### config.mk
export PLATFORM = ihp-sg13g2
export DESIGN_NAME = tour_cmd_arbiter
export DESIGN_NICKNAME = d
export VERILOG_FILES = /design/src/rtl/tour_pkg.sv /design/src/rtl/sol_timer.sv /design/src/rtl/tour_cmd_arbiter.sv
export SDC_FILE = /design/constraint.sdc
export NUM_CORES = 1
export LEC_CHECK = 0
export BUFFER_PORTS_ARGS = -buffer_cell sg13g2_buf_4
export CAP_MARGIN = 15
export CORE_ASPECT_RATIO = 0.6
export CORE_MARGIN = 17
export CORE_UTILIZATION = 36
export DETAILED_ROUTE_END_ITERATION = 12
export PLACE_DENSITY_LB_ADDON = 0.2
export SLEW_MARGIN = 20
export SYNTH_ARGS = -nofsm -noshare
export SYNTH_HDL_FRONTEND = slang
export SYNTH_HIERARCHICAL = 1
export SYNTH_SLANG_ARGS = --single-unit
### constraint.sdc
create_clock -name clk -period 3.4 [get_ports clk]
set_input_delay 0.51 -clock clk [delete_from_list [all_inputs] [get_ports clk]]
set_output_delay 0.51 -clock clk [all_outputs]
set_load 0.05 [all_outputs]
### src/rtl/tour_pkg.sv
// Shared opcodes, response bytes and arbiter state encoding for the
// KnightsTour command arbiter.
package tour_pkg;

    localparam logic [3:0] OP_CAL      = 4'h2;
    localparam logic [3:0] OP_MOVE     = 4'h4;
    localparam logic [3:0] OP_MOVE_FAN = 4'h5;
    localparam logic [3:0] OP_TOUR     = 4'h6;
    localparam logic [3:0] OP_ABORT    = 4'hF;

    localparam logic [7:0] RESP_ACK = 8'hA5;
    localparam logic [7:0] RESP_NAK = 8'h5A;

    typedef enum logic [2:0] {
        ST_IDLE,
        ST_RMT_BUSY,
        ST_WAIT_SOL,
        ST_TOUR_ISSUE,
        ST_TOUR_BUSY
    } arb_state_t;

    function automatic logic [3:0] cmd_opcode(input logic [15:0] c);
        return c[15:12];
    endfunction

endpackage

### src/rtl/sol_timer.sv
// Solution-wait timer: cleared on entry to the wait, counts while enabled
// and parks at all-ones so expiry cannot wrap.
module sol_timer #(
    parameter int FAST_SIM = 1
) (
    input  logic clk,
    input  logic rst_n,
    input  logic clr,
    input  logic en,
    output logic expired
);

    localparam int W = (FAST_SIM != 0) ? 16 : 24;

    logic [W-1:0] cnt_q, cnt_d;

    always_comb begin
        cnt_d = cnt_q;
        if (clr) begin
            cnt_d = '0;
        end else if (en && !expired) begin
            cnt_d = cnt_q + 1'b1;
        end
    end

    always_ff @(posedge clk or negedge rst_n) begin
        if (!rst_n) begin
            cnt_q <= '0;
        end else begin
            cnt_q <= cnt_d;
        end
    end

    assign expired = &cnt_q;

endmodule

### src/rtl/tour_cmd_arbiter.sv
// Shares the cmd_proc command input between the remote UART path and the
// tour move path, sequencing a remote start-tour through to its final ack.
module tour_cmd_arbiter
    import tour_pkg::*;
#(
    parameter int FAST_SIM = 1
) (
    input  logic        clk,
    input  logic        rst_n,
    input  logic [15:0] rmt_cmd,
    input  logic        rmt_cmd_rdy,
    output logic        rmt_clr,
    input  logic [15:0] tour_cmd,
    input  logic        tour_cmd_rdy,
    output logic        tour_clr,
    input  logic        tour_go,
    input  logic        tour_done,
    input  logic        proc_send_resp,
    output logic [15:0] cmd,
    output logic        cmd_rdy,
    output logic        send_resp,
    output logic [7:0]  resp,
    output logic        tour_resp_rdy,
    output logic        tour_active,
    output logic        abort_tour
);

    arb_state_t  state_q, state_d;
    logic [15:0] cmd_q, cmd_d;
    logic [7:0]  resp_q, resp_d;
    logic        cmd_rdy_q, cmd_rdy_d;
    logic        rmt_clr_q, rmt_clr_d;
    logic        tour_clr_q, tour_clr_d;
    logic        send_resp_q, send_resp_d;
    logic        tour_resp_rdy_q, tour_resp_rdy_d;
    logic        tour_active_q, tour_active_d;
    logic        abort_q, abort_d;
    logic        tmr_clr, tmr_expired;
    logic        rmt_new, rmt_abort;

    sol_timer #(.FAST_SIM(FAST_SIM)) u_sol_timer (
        .clk     (clk),
        .rst_n   (rst_n),
        .clr     (tmr_clr),
        .en      (state_q == ST_WAIT_SOL),
        .expired (tmr_expired)
    );

    // A requester still sees its rdy high during the clr cycle; do not re-accept it.
    assign rmt_new   = rmt_cmd_rdy && !rmt_clr_q;
    assign rmt_abort = rmt_new && (cmd_opcode(rmt_cmd) == OP_ABORT);

    always_comb begin
        state_d         = state_q;
        cmd_d           = cmd_q;
        resp_d          = resp_q;
        tour_active_d   = tour_active_q;
        cmd_rdy_d       = 1'b0;
        rmt_clr_d       = 1'b0;
        tour_clr_d      = 1'b0;
        send_resp_d     = 1'b0;
        tour_resp_rdy_d = 1'b0;
        abort_d         = 1'b0;
        tmr_clr         = 1'b0;

        case (state_q)
            ST_IDLE: begin
                if (rmt_new) begin
                    cmd_d     = rmt_cmd;
                    cmd_rdy_d = 1'b1;
                    rmt_clr_d = 1'b1;
                    if (cmd_opcode(rmt_cmd) == OP_TOUR) begin
                        state_d = ST_WAIT_SOL;
                        tmr_clr = 1'b1;
                    end else begin
                        state_d = ST_RMT_BUSY;
                    end
                end
            end
            ST_RMT_BUSY: begin
                if (proc_send_resp) begin
                    send_resp_d = 1'b1;
                    resp_d      = RESP_ACK;
                    state_d     = ST_IDLE;
                end
            end
            ST_WAIT_SOL: begin
                if (rmt_abort) begin
                    rmt_clr_d     = 1'b1;
                    abort_d       = 1'b1;
                    send_resp_d   = 1'b1;
                    resp_d        = RESP_NAK;
                    tour_active_d = 1'b0;
                    state_d       = ST_IDLE;
                end else if (tour_go) begin
                    tour_active_d = 1'b1;
                    state_d       = ST_TOUR_ISSUE;
                end else if (tmr_expired) begin
                    send_resp_d = 1'b1;
                    resp_d      = RESP_NAK;
                    state_d     = ST_IDLE;
                end
            end
            ST_TOUR_ISSUE, ST_TOUR_BUSY: begin
                if (rmt_abort) begin
                    rmt_clr_d     = 1'b1;
                    abort_d       = 1'b1;
                    send_resp_d   = 1'b1;
                    resp_d        = RESP_NAK;
                    tour_active_d = 1'b0;
                    state_d       = ST_IDLE;
                end else if (tour_done) begin
                    // A move finishing in the same cycle still gets its completion pulse.
                    tour_resp_rdy_d = (state_q == ST_TOUR_BUSY) && proc_send_resp;
                    send_resp_d     = 1'b1;
                    resp_d          = RESP_ACK;
                    tour_active_d   = 1'b0;
                    state_d         = ST_IDLE;
                end else if (state_q == ST_TOUR_BUSY) begin
                    if (proc_send_resp) begin
                        tour_resp_rdy_d = 1'b1;
                        state_d         = ST_TOUR_ISSUE;
                    end
                end else if (tour_cmd_rdy && !tour_clr_q) begin
                    cmd_d      = tour_cmd;
                    cmd_rdy_d  = 1'b1;
                    tour_clr_d = 1'b1;
                    state_d    = ST_TOUR_BUSY;
                end
            end
            default: begin
                state_d = ST_IDLE;
            end
        endcase
    end

    always_ff @(posedge clk or negedge rst_n) begin
        if (!rst_n) begin
            state_q         <= ST_IDLE;
            cmd_q           <= 16'h0000;
            resp_q          <= 8'h00;
            cmd_rdy_q       <= 1'b0;
            rmt_clr_q       <= 1'b0;
            tour_clr_q      <= 1'b0;
            send_resp_q     <= 1'b0;
            tour_resp_rdy_q <= 1'b0;
            tour_active_q   <= 1'b0;
            abort_q         <= 1'b0;
        end else begin
            state_q         <= state_d;
            cmd_q           <= cmd_d;
            resp_q          <= resp_d;
            cmd_rdy_q       <= cmd_rdy_d;
            rmt_clr_q       <= rmt_clr_d;
            tour_clr_q      <= tour_clr_d;
            send_resp_q     <= send_resp_d;
            tour_resp_rdy_q <= tour_resp_rdy_d;
            tour_active_q   <= tour_active_d;
            abort_q         <= abort_d;
        end
    end

    assign cmd           = cmd_q;
    assign cmd_rdy       = cmd_rdy_q;
    assign rmt_clr       = rmt_clr_q;
    assign tour_clr      = tour_clr_q;
    assign send_resp     = send_resp_q;
    assign resp          = resp_q;
    assign tour_resp_rdy = tour_resp_rdy_q;
    assign tour_active   = tour_active_q;
    assign abort_tour    = abort_q;

endmodule

==> run_summary.xml, run 1 <==
<?xml version="1.0" encoding="UTF-8"?>
<metrics>
  <group name="logic_synthesis">
    <metric name="yosysWarnings" unit="">4</metric>
    <metric name="yosys.cell_count.top_type" unit="">sg13g2_dfrbpq_1</metric>
    <metric name="synth_sequential_area_ratio" unit="%">50.06</metric>
    <metric name="synth_area_leaders" unit="">sg13g2_dfrbpq_1 (50%), sg13g2_mux2_1 (16%), sg13g2_o21ai_1 (2.9%)</metric>
    <metric name="synth_cells" unit="">233</metric>
    <metric name="synth_largest_area_cell" unit="">sg13g2_dfrbpq_1</metric>
    <metric name="postSynthRegisterBits" unit="">44</metric>
    <metric name="synth.top_cell.area_share" unit="%">50.06</metric>
    <metric name="syn-mean-instance-area" unit="µm²">18.48</metric>
    <metric name="syn-cell-area" unit="mm²">0.004306</metric>
    <metric name="dominantRegCellSynth" unit="">sg13g2_dfrbpq_1</metric>
    <metric name="synth.net_count" unit="">272</metric>
    <metric name="post_synth_most_frequent_cells" unit="">sg13g2_dfrbpq_1 (44), sg13g2_mux2_1 (37), sg13g2_o21ai_1 (14), sg13g2_a21oi_1 (12), sg13g2_nor2_1 (12)</metric>
    <metric name="post_synth_num_cell_types" unit="">31</metric>
  </group>
  <group name="cts">
    <metric name="clk_pin_slew" unit="ns">0.03</metric>
    <metric name="ctsLongestPathBuffers" unit="">2</metric>
    <metric name="tritoncts" unit="">done</metric>
    <metric name="cts.htree.levels" unit="">3</metric>
    <metric name="cts_buffers" unit="">9</metric>
    <metric name="postCtsSetupBuffers" unit="">0</metric>
    <metric name="cts-resized-gates" unit="">0</metric>
    <metric name="clkLatencyLatePin" unit="ns">0.18</metric>
    <metric name="cts_sinks" unit="">44</metric>
    <metric name="clock_tree.root_cell" unit="">sg13g2_buf_8</metric>
    <metric name="cts_hold_buffers" unit="">0</metric>
  </group>
  <group name="power">
    <metric name="power_frac_comb" unit="%">34.4</metric>
    <metric name="power.switching_fraction" unit="%">30.09</metric>
    <metric name="switchingPower" unit="µW">661.2</metric>
    <metric name="p_leak" unit="µW">0.3910</metric>
    <metric name="power.clock.fraction" unit="%">15.2</metric>
    <metric name="internal-power" unit="µW">1536</metric>
    <metric name="power_per_cell_area" unit="mW/mm²">397.5</metric>
    <metric name="sequentialPowerShare" unit="%">50.4</metric>
    <metric name="peakVddDrop" unit="mV">2.984</metric>
  </group>
  <group name="die">
    <metric name="dieWidth" unit="µm">175.2</metric>
    <metric name="core-area" unit="mm²">0.01116</metric>
    <metric name="placement_rows" unit="">21</metric>
    <metric name="ports_placed_on_the_boundary" unit="">70</metric>
    <metric name="effective_utilization_at_floorplan" unit="%">38.57</metric>
    <metric name="floorplan.tapcells" unit="">0</metric>
    <metric name="die_height" unit="µm">118.7</metric>
    <metric name="die_area" unit="mm²">0.02080</metric>
  </group>
  <group name="grt">
    <metric name="groute.usage.overall" unit="%">5.939</metric>
    <metric name="grt_start_max_net_pins" unit="">9</metric>
    <metric name="grt_pass1_wl" unit="µm">13610</metric>
    <metric name="globalRouteOverflowTotal" unit="">0</metric>
    <metric name="grt_pass1_vias" unit="">2170</metric>
    <metric name="antenna_found_initial" unit="">0</metric>
  </group>
  <group name="timing">
    <metric name="max-slew-margin-rel" unit="%">84.48</metric>
    <metric name="finalClockSkew" unit="ns">0.004763</metric>
    <metric name="period_share" unit="%">54.34</metric>
    <metric name="fmax" unit="MHz">541.3</metric>
    <metric name="finalHoldViolCount" unit="">0</metric>
    <metric name="final_max_slew_viol_count" unit="">0</metric>
    <metric name="totalNegativeSetupSlack" unit="ns">0</metric>
    <metric name="grt_setup_unrepaired" unit="">no</metric>
    <metric name="worstMarginPinSlew" unit="ns">0.3892</metric>
    <metric name="finalSetupViolCount" unit="">0</metric>
    <metric name="hold-worst-slack" unit="ns">0.3145</metric>
    <metric name="min_period" unit="ns">1.847</metric>
    <metric name="drv_fanout" unit="">0</metric>
  </group>
  <group name="setup_path">
    <metric name="start_kind" unit="">input port</metric>
    <metric name="setup.worst_path.class" unit="">input port to flop</metric>
    <metric name="worst-endpoint-arrival" unit="ns">1.91</metric>
    <metric name="kind_of_end_point_of_the_critical_path" unit="">flop</metric>
    <metric name="number_of_cells_on_the_worst_reg_to_reg_path" unit="">8</metric>
    <metric name="critPathRequiredTime" unit="ns">3.46</metric>
    <metric name="worst-path-max-fanout" unit="">8</metric>
  </group>
  <group name="drt">
    <metric name="drt-wirelength-per-cell" unit="µm">27.50</metric>
    <metric name="routed_wl" unit="µm">8746</metric>
    <metric name="via_count" unit="">1936</metric>
    <metric name="count_of_unresolved_drc_violations_after_routing" unit="">0</metric>
    <metric name="detail_route.vias_per_cell" unit="">6.088</metric>
    <metric name="ant_nets" unit="">0</metric>
    <metric name="first_iter_violations" unit="">48</metric>
    <metric name="drt_pre_antenna_iters" unit="">4</metric>
  </group>
  <group name="placed_design">
    <metric name="place_hpwl" unit="µm">7009</metric>
    <metric name="buffer_ports.inserted" unit="">69</metric>
    <metric name="place.gp.congestion" unit="">0.5257</metric>
  </group>
  <group name="hold_path">
    <metric name="hold-path-cell-count" unit="">2</metric>
    <metric name="hp-class" unit="">flop to flop</metric>
  </group>
  <group name="status">
    <metric name="status" unit="">complete, no violations</metric>
  </group>
  <group name="layout">
    <metric name="num_antenna_cells" unit="">0</metric>
    <metric name="area.growth.synth_to_final" unit="%">28.40</metric>
    <metric name="post_route_cells_drive_above_1_share" unit="%">27.04</metric>
    <metric name="design.final.nets" unit="">355</metric>
  </group>
  <group name="flow_run">
    <metric name="maxCapViolCount" unit="">0</metric>
  </group>
</metrics>
## path summary, 6_finish.rpt
path | from | to | slack (ns)
min reg2reg | u_sol_timer/cnt_q[6] | u_sol_timer/cnt_q[6] | 0.31
min in group asynchronous | rst_n | cmd[5] | 0.55
max | rmt_cmd_rdy | cmd[1] | 1.55
max reg2reg | state_q[2] | cmd[1] | 1.62
min | u_sol_timer/cnt_q[6] | u_sol_timer/cnt_q[6] | 0.31
max in group asynchronous | rst_n | u_sol_timer/cnt_q[2] | 2.11
## worst max-delay path: stages
cell,delay (ns)
sg13g2_buf_4,0.07
sg13g2_nor2b_1,0.14
sg13g2_nand4_1,0.35
sg13g2_nand3_1,0.13
sg13g2_a21oi_2,0.15
sg13g2_buf_1,0.17
sg13g2_buf_1,0.21
sg13g2_mux2_1,0.17
## stage by stage
step           cell area, µm²  setup WS, ns  util (%)  total power [µW]  instances
2_1_floorplan            4306         1.906         -              1616        233
3_3_place_gp             5294         1.418     47.42              1873        305
3_5_place_dp             5294         1.357     47.42              1879        305
4_1_cts                  5528         1.548     49.52              2215        318
5_1_grt                  5528         1.445     49.52              2303        318
6_report                 5528         1.553     49.52              2198        318
## final cells by class
class	instances	area [µm²]
Fill cell	636	5636
Sequential cell	44	2156
Multi-Input combinational cell	164	1954
Timing Repair Buffer	86	1125
Clock buffer	9	212.3
Inverter	11	59.88
Clock inverter	4	21.77
## placed cells by master (no fill, tap or decap), types with 8 or more instances in the layout
master / netlist / routed
sg13g2_nand2_1: 11 / 11
sg13g2_buf_4: 0 / 69
sg13g2_nand4_1: 9 / 9
sg13g2_buf_8: 2 / 9
sg13g2_nor2_1: 12 / 12
sg13g2_nor3_1: 8 / 8
sg13g2_nor2b_1: 9 / 9
sg13g2_mux2_1: 37 / 37
sg13g2_o21ai_1: 14 / 14
sg13g2_nand3_1: 10 / 10
sg13g2_a21oi_1: 12 / 12
sg13g2_inv_1: 11 / 15
sg13g2_buf_1: 11 / 17
sg13g2_dfrbpq_1: 44 / 44
## cell families (layout without fill, tap and decap cells)
| family | after synthesis | in the layout | share of synthesized area [%] |
|---|---|---|---|
| muxes | 38 | 38 | 16.06 |
| and+or+nand+nor | 89 | 89 | 20.48 |
| buffers and inverters | 25 | 110 | 4.551 |
| DFF | 44 | 44 | 50.06 |
| AOI/OAI and AO/OA | 37 | 37 | 8.847 |
## flip-flops by register name, indices dropped and copies added (netlist names), 2 cells and up
register	count
cmd	16
u_sol_timer/cnt_q	16
state_q	3
resp	2
## power groups by stage
stage	sequential (µW)	combinational, µW	clock (µW)
global placement	1110	759	0
global route	1130	812	362
detailed placement	1120	764	0
floorplan	1280	340	0
finish	1110	756	334
CTS	1110	766	339
## metal layers
| layer | routed length, µm | up-vias | GRT usage, % | share of wire, % |
|---|---|---|---|---|
| Metal1 | - | 1036 | - | - |
| Metal2 | 3998 | 889 | 12.08 | 46 |
| Metal3 | 4711 | 9 | 11.65 | 54 |
| Metal4 | 29 | 2 | 0 | 0.33 |
| Metal5 | 7 | - | 0 | 0.080 |
(Power assumes the default switching activity.)
==> run 2, diff against run 1 <==
==> constraint.sdc (replaced) <==
create_clock -name clk -period 1.5 [get_ports clk]
set_input_delay 0.225 -clock clk [delete_from_list [all_inputs] [get_ports clk]]
set_output_delay 0.225 -clock clk [all_outputs]
set_load 0.05 [all_outputs]
==> run 2 against run 1 <==
  * Core utilization rose by 1.4 points
  * Critical path depth rose by 2
  * Die area did not move
  * First-iteration DRC count rose by 48%
  * Routed wire length rose by 3.1%
==> run_summary.xml, run 2 (synthesis results as in run 1) <==
<?xml version="1.0" encoding="UTF-8"?>
<metrics>
  <group name="setup_path">
    <metric name="reg2reg_setup_slack" unit="ns">0.15</metric>
    <metric name="kind_of_end_point_of_the_critical_path" unit="">flop</metric>
    <metric name="number_of_cells_on_the_worst_reg_to_reg_path" unit="">10</metric>
    <metric name="setup.worst_path.class" unit="">flop to flop</metric>
    <metric name="critPathRequiredTime" unit="ns">1.55</metric>
    <metric name="reg2reg_to" unit="">resp[5]</metric>
    <metric name="start_kind" unit="">flop</metric>
    <metric name="timing.rr.start" unit="">u_sol_timer/cnt_q[8]</metric>
    <metric name="worst-endpoint-arrival" unit="ns">1.40</metric>
    <metric name="worst-path-max-fanout" unit="">3</metric>
  </group>
  <group name="power">
    <metric name="power_frac_comb" unit="%">35.4</metric>
    <metric name="internal-power" unit="µW">3514</metric>
    <metric name="power.switching_fraction" unit="%">30.12</metric>
    <metric name="power_per_cell_area" unit="mW/mm²">885.0</metric>
    <metric name="p_leak" unit="µW">0.3817</metric>
    <metric name="sequentialPowerShare" unit="%">49.7</metric>
    <metric name="totalPowerFinal" unit="µW">5029</metric>
    <metric name="switchingPower" unit="µW">1515</metric>
    <metric name="peakVddDrop" unit="mV">5.506</metric>
    <metric name="power.clock.fraction" unit="%">14.8</metric>
  </group>
  <group name="die">
    <metric name="core-area" unit="mm²">0.01116</metric>
    <metric name="die_height" unit="µm">118.7</metric>
    <metric name="effective_utilization_at_floorplan" unit="%">38.57</metric>
    <metric name="placement_rows" unit="">21</metric>
    <metric name="dieWidth" unit="µm">175.2</metric>
    <metric name="die_area" unit="mm²">0.02080</metric>
    <metric name="ports_placed_on_the_boundary" unit="">70</metric>
    <metric name="floorplan.tapcells" unit="">0</metric>
  </group>
  <group name="grt">
    <metric name="grt_start_max_net_pins" unit="">9</metric>
    <metric name="globalRouteOverflowTotal" unit="">0</metric>
    <metric name="grt_pass1_wl" unit="µm">14000</metric>
    <metric name="antenna_found_initial" unit="">0</metric>
    <metric name="grt_pass1_vias" unit="">2209</metric>
    <metric name="groute.usage.overall" unit="%">5.987</metric>
  </group>
  <group name="cts">
    <metric name="cts_sinks" unit="">44</metric>
    <metric name="tritoncts" unit="">done</metric>
    <metric name="clock_tree.root_cell" unit="">sg13g2_buf_8</metric>
    <metric name="ctsLongestPathBuffers" unit="">2</metric>
    <metric name="clk_pin_slew" unit="ns">0.03</metric>
    <metric name="cts.htree.levels" unit="">3</metric>
    <metric name="cts_buffers" unit="">9</metric>
    <metric name="cts_hold_buffers" unit="">0</metric>
    <metric name="clkLatencyLatePin" unit="ns">0.17</metric>
  </group>
  <group name="placed_design">
    <metric name="place_hpwl" unit="µm">7372</metric>
    <metric name="dp_worst_setup_slack" unit="ns">0.02334</metric>
    <metric name="place.gp.congestion" unit="">0.5226</metric>
    <metric name="buffer_ports.inserted" unit="">69</metric>
  </group>
  <group name="status">
    <metric name="status" unit="">complete, no violations</metric>
  </group>
  <group name="timing">
    <metric name="hold-worst-slack" unit="ns">0.2243</metric>
    <metric name="min_period" unit="ns">1.347</metric>
    <metric name="period_share" unit="%">89.79</metric>
    <metric name="postLayoutSetupSlackWorst" unit="ns">0.1532</metric>
    <metric name="final_max_slew_viol_count" unit="">0</metric>
    <metric name="worstMarginPinSlew" unit="ns">0.3195</metric>
    <metric name="grt_setup_unrepaired" unit="">no</metric>
    <metric name="max-slew-margin-rel" unit="%">87.26</metric>
    <metric name="drv_fanout" unit="">0</metric>
    <metric name="fmax" unit="MHz">742.5</metric>
    <metric name="totalNegativeSetupSlack" unit="ns">0</metric>
    <metric name="finalHoldViolCount" unit="">0</metric>
    <metric name="finalSetupViolCount" unit="">0</metric>
    <metric name="finalClockSkew" unit="ns">0.001329</metric>
  </group>
  <group name="drt">
    <metric name="drt-wirelength-per-cell" unit="µm">26.85</metric>
    <metric name="detail_route.vias_per_cell" unit="">5.967</metric>
    <metric name="ant_nets" unit="">0</metric>
    <metric name="first_iter_violations" unit="">71</metric>
    <metric name="count_of_unresolved_drc_violations_after_routing" unit="">0</metric>
    <metric name="via_count" unit="">2005</metric>
    <metric name="routed_wl" unit="µm">9020</metric>
    <metric name="drt_pre_antenna_iters" unit="">4</metric>
  </group>
  <group name="layout">
    <metric name="area.growth.synth_to_final" unit="%">31.98</metric>
    <metric name="design.final.nets" unit="">373</metric>
    <metric name="layout_commonest_cell" unit="">sg13g2_buf_4</metric>
    <metric name="layout.cells.most_common_list" unit="">sg13g2_buf_4 (69), sg13g2_dfrbpq_1 (44), sg13g2_mux2_1 (37)</metric>
    <metric name="post_route_cells_drive_above_1_share" unit="%">27.68</metric>
    <metric name="fillers" unit="">639</metric>
    <metric name="num_antenna_cells" unit="">0</metric>
  </group>
  <group name="hold_path">
    <metric name="hp-class" unit="">input port to flop</metric>
    <metric name="hold_path_end" unit="">tour_clr</metric>
    <metric name="min_from" unit="">tour_done</metric>
    <metric name="hold-path-cell-count" unit="">2</metric>
  </group>
  <group name="flow_run">
    <metric name="maxCapViolCount" unit="">0</metric>
  </group>
</metrics>
-- run 2: repair_timing --
item | 4_1_cts | 5_1_grt
setup buffers | 0 | 1
resized for setup | 0 | 2
endpoints found under the setup margin | 0 | 4
-- run 2: stage by stage --
step / cell area, µm² / util, % / std cells
after global placement: 5425 / 48.59 / 322
after floorplan: 4306 / - / 233
final: 5683 / 50.90 / 336
after global routing: 5683 / 50.90 / 336
after detailed placement: 5425 / 48.59 / 322
after CTS: 5659 / 50.69 / 335
-- run 2: final cells by class --
cell class              count  area (µm²)  share of cell area (%)
clock inverters             4       21.77                  0.3831
inverters                  11       59.88                   1.054
repair buffers            104        1265                   22.25
flip-flops and latches     44        2156                   37.93
clock buffers               9       212.3                   3.736
multi-input cells         164        1969                   34.64
-- run 2: critical path, stage by stage (launching register included) --
cell and delay (ns):
sg13g2_dfrbpq_1 0.19, sg13g2_and2_1 0.12, sg13g2_and2_1 0.10, sg13g2_nand3_1 0.10, sg13g2_nor4_2 0.13, sg13g2_nor2_1 0.06
sg13g2_nand2_1 0.05, sg13g2_o21ai_1 0.05, sg13g2_a221oi_1 0.14, sg13g2_buf_2 0.13, sg13g2_mux2_1 0.15
-- run 2: worst max path at each step --
stage / start / endpoint / slack [ns]
detailed placement: u_sol_timer/cnt_q[8] / resp[5] / 0.02
floorplan: state_q[2] / u_sol_timer/cnt_q[7] / 0.1
finish: u_sol_timer/cnt_q[8] / resp[5] / 0.15
CTS: u_sol_timer/cnt_q[8] / resp[5] / 0.01
global placement: u_sol_timer/cnt_q[8] / resp[5] / 0.09
global route: u_sol_timer/cnt_q[8] / resp[6] / 0.01
-- run 2: metal layers --
metal	wire length [µm]	up-vias	track usage [%]
Metal3	4855	17	11.42
Metal2	4115	909	12.61
Metal5	0	-	0
Metal1	-	1079	-
Metal4	50	0	0
-- run 2: power groups by stage --
stage	logic (µW)	clock network [µW]	registers, µW
after floorplan	771	0	2890
after global placement	1780	0	2510
after detailed placement	1790	0	2520
after CTS	1790	765	2510
after global routing	1900	808	2550
final	1780	747	2500
==> run 3, diff against run 2 <==
--- a/config.mk
+++ b/config.mk
@@ -7,9 +7,11 @@
 export LEC_CHECK = 0
 export BUFFER_PORTS_ARGS = -buffer_cell sg13g2_buf_4
 export CAP_MARGIN = 15
+export CELL_PAD_IN_SITES_DETAIL_PLACEMENT = 0
+export CELL_PAD_IN_SITES_GLOBAL_PLACEMENT = 1
 export CORE_ASPECT_RATIO = 0.6
 export CORE_MARGIN = 17
-export CORE_UTILIZATION = 36
+export CORE_UTILIZATION = 38
 export DETAILED_ROUTE_END_ITERATION = 12
 export PLACE_DENSITY_LB_ADDON = 0.2
 export SLEW_MARGIN = 20
==> run 3 against run 2 <==
  * Register-to-register slack worse by 0.04 ns
  * Clock power down 33%
  * Worst setup slack worse by 0.038 ns
  * Clock-buffer cell count unchanged
  * Fmax down 2.7%
  * Sequential share of layout area up 0.47 points
  * Sequential cell count unchanged
  * Via count up 3.1%
  * Final cell count unchanged
  * Total power down 4.4%
  * Critical path depth down 4
  * Clock skew up 0.0028 ns
  * Largest power group unchanged
  * Highest routed layer is now Metal5
==> run_summary.xml, run 3 (synthesis results as in run 1) <==
<?xml version="1.0" encoding="UTF-8"?>
<metrics>
  <group name="status">
    <metric name="status" unit="">complete, no violations</metric>
  </group>
  <group name="setup_path">
    <metric name="cpPeakStageDelay" unit="ns">0.26</metric>
    <metric name="start_kind" unit="">flop</metric>
    <metric name="timing.critical_path.max_delay_family" unit="">multiplexers</metric>
    <metric name="setup.worst_path.class" unit="">flop to flop</metric>
    <metric name="number_of_cells_on_the_worst_reg_to_reg_path" unit="">6</metric>
    <metric name="worst-path-max-fanout" unit="">7</metric>
    <metric name="timing.rr.start" unit="">state_q[0]</metric>
    <metric name="cp_num_buf_inv" unit="">2</metric>
    <metric name="worst-endpoint-arrival" unit="ns">1.50</metric>
    <metric name="reg2reg_to" unit="">cmd[3]</metric>
    <metric name="crit_chain" unit="">inv_1 &gt; mux2_2 &gt; nand3_1 &gt; a21oi_2 &gt; buf_4 &gt; mux2_1</metric>
    <metric name="kind_of_end_point_of_the_critical_path" unit="">flop</metric>
    <metric name="crit_path_top_delay_cell" unit="">sg13g2_dfrbpq_1</metric>
    <metric name="reg2reg_setup_slack" unit="ns">0.12</metric>
    <metric name="critPathRequiredTime" unit="ns">1.61</metric>
  </group>
  <group name="drt">
    <metric name="drt-wirelength-per-cell" unit="µm">27.35</metric>
    <metric name="detail_route.vias_per_cell" unit="">6.152</metric>
    <metric name="drt_pre_antenna_iters" unit="">4</metric>
    <metric name="ant_nets" unit="">0</metric>
    <metric name="count_of_unresolved_drc_violations_after_routing" unit="">0</metric>
    <metric name="first_iter_violations" unit="">115</metric>
    <metric name="via_count" unit="">2067</metric>
    <metric name="routed_wl" unit="µm">9188</metric>
  </group>
  <group name="power">
    <metric name="p_leak" unit="µW">0.3650</metric>
    <metric name="peakVddDrop" unit="mV">10.79</metric>
    <metric name="power_per_cell_area" unit="mW/mm²">856.2</metric>
  </group>
  <group name="cts">
    <metric name="cts_hold_buffers" unit="">0</metric>
    <metric name="cts_buffers" unit="">9</metric>
    <metric name="cts_sinks" unit="">44</metric>
    <metric name="ctsLongestPathBuffers" unit="">2</metric>
    <metric name="tritoncts" unit="">done</metric>
    <metric name="clock_tree.root_cell" unit="">sg13g2_buf_4</metric>
    <metric name="clk_pin_slew" unit="ns">0.05</metric>
    <metric name="cts.htree.levels" unit="">3</metric>
    <metric name="clkLatencyLatePin" unit="ns">0.23</metric>
  </group>
  <group name="placed_design">
    <metric name="numPlacedInstances" unit="">320</metric>
    <metric name="place_hpwl" unit="µm">7513</metric>
    <metric name="place.gp.congestion" unit="">0.5000</metric>
    <metric name="buffer_ports.inserted" unit="">69</metric>
  </group>
  <group name="die">
    <metric name="core-area" unit="mm²">0.01086</metric>
    <metric name="floorplan.tapcells" unit="">0</metric>
    <metric name="effective_utilization_at_floorplan" unit="%">39.65</metric>
    <metric name="ports_placed_on_the_boundary" unit="">70</metric>
    <metric name="placement_rows" unit="">21</metric>
    <metric name="die_area" unit="mm²">0.01996</metric>
    <metric name="dieWidth" unit="µm">171.4</metric>
    <metric name="die_height" unit="µm">116.5</metric>
  </group>
  <group name="layout">
    <metric name="layout.cells.most_common_list" unit="">sg13g2_buf_4 (79), sg13g2_dfrbpq_1 (44), sg13g2_mux2_1 (37)</metric>
    <metric name="final_cell_count_no_fill" unit="">336</metric>
    <metric name="design.final.nets" unit="">373</metric>
    <metric name="num_antenna_cells" unit="">0</metric>
    <metric name="fillers" unit="">611</metric>
    <metric name="post_route_cells_drive_above_1_share" unit="%">28.87</metric>
    <metric name="area.growth.synth_to_final" unit="%">30.38</metric>
    <metric name="layout_commonest_cell" unit="">sg13g2_buf_4</metric>
  </group>
  <group name="timing">
    <metric name="period_share" unit="%">92.32</metric>
    <metric name="final_max_slew_viol_count" unit="">0</metric>
    <metric name="hold-worst-slack" unit="ns">0.1527</metric>
    <metric name="finalSetupViolCount" unit="">0</metric>
    <metric name="max-slew-margin-rel" unit="%">88.67</metric>
    <metric name="drv_fanout" unit="">0</metric>
    <metric name="finalHoldViolCount" unit="">0</metric>
    <metric name="totalNegativeSetupSlack" unit="ns">0</metric>
    <metric name="worstMarginPinSlew" unit="ns">0.2841</metric>
    <metric name="grt_setup_unrepaired" unit="">no</metric>
    <metric name="fmax" unit="MHz">722.1</metric>
    <metric name="min_period" unit="ns">1.385</metric>
    <metric name="finalClockSkew" unit="ns">0.004167</metric>
  </group>
  <group name="hold_path">
    <metric name="hp-class" unit="">input port to flop</metric>
    <metric name="min_from" unit="">tour_done</metric>
    <metric name="hold_path_end" unit="">tour_clr</metric>
    <metric name="hold-path-cell-count" unit="">2</metric>
  </group>
  <group name="grt">
    <metric name="antenna_found_initial" unit="">0</metric>
    <metric name="grt_pass1_wl" unit="µm">14410</metric>
    <metric name="globalRouteOverflowTotal" unit="">0</metric>
    <metric name="grt_start_max_net_pins" unit="">9</metric>
    <metric name="grt_pass1_vias" unit="">2252</metric>
    <metric name="groute.usage.overall" unit="%">6.312</metric>
  </group>
  <group name="flow_run">
    <metric name="maxCapViolCount" unit="">0</metric>
  </group>
</metrics>
==> run 3: cell count changes in the layout (fill, tap and decap cells not counted) <==
cell,before,now
sg13g2_buf_8,9,0
sg13g2_buf_2,5,8
sg13g2_buf_1,30,26
sg13g2_buf_4,69,79
==> run 3: what timing repair did <==
| action | in CTS | in global routing |
|---|---|---|
| pin swaps | 1 | 3 |
| endpoints found under the setup margin | 2 | 5 |
| setup buffers | 1 | 2 |
| resized for setup | 0 | 2 |
==> run 3: metal layers <==
layer,track usage (%),wire length [µm]
Metal5,0,13
Metal4,0,157
Metal3,12.53,5040
Metal2,12.65,3976
==> run 3: worst max path at each step <==
stage                    startpoint                   end  slack (ns)  depth (start not counted)
2_1_floorplan            state_q[2]  u_sol_timer/cnt_q[7]         0.1                          7
3_3_place_gp   u_sol_timer/cnt_q[8]               resp[5]        0.03                          9
4_1_cts        u_sol_timer/cnt_q[8]               resp[6]        0.03                         10
6_report                 state_q[0]                cmd[3]        0.12                          6
5_1_grt        u_sol_timer/cnt_q[8]               resp[5]       0.005                         10
3_5_place_dp   u_sol_timer/cnt_q[8]               resp[6]       -0.04                          9
==> run 3: final cells by class <==
cell class	instances	area, µm²	area share, %
flip-flops and latches	44	2156	38.40
multi-input cells	164	1969	35.07
repair buffers	104	1277	22.75
clock buffers	9	130.6	2.327
inverters	11	59.88	1.067
clock inverters	4	21.77	0.3878
==> run 3: worst register-to-register path, stage by stage, from the launching register on <==
cell             delay, ns
sg13g2_dfrbpq_1       0.26
sg13g2_inv_1          0.13
sg13g2_mux2_2         0.19
sg13g2_nand3_1        0.10
sg13g2_a21oi_2        0.21
sg13g2_buf_4          0.20
sg13g2_mux2_1         0.17
==> run 3: metrics by stage <==
stage	utilization (%)	power [µW]	setup WS [ns]	instance area [µm²]
after CTS	51.40	4817	0.03021	5581
after detailed placement	49.91	4319	-0.04212	5420
after global routing	51.70	5029	0.004756	5614
after global placement	49.91	4298	0.02663	5420
after floorplan	-	3664	0.09674	4306
final	51.70	4807	0.1152	5614
==> run 3: power by group <==
part	switching, µW	internal [µW]
logic	999	810
registers	240	2260
clock network	269	229
total	1510	3300
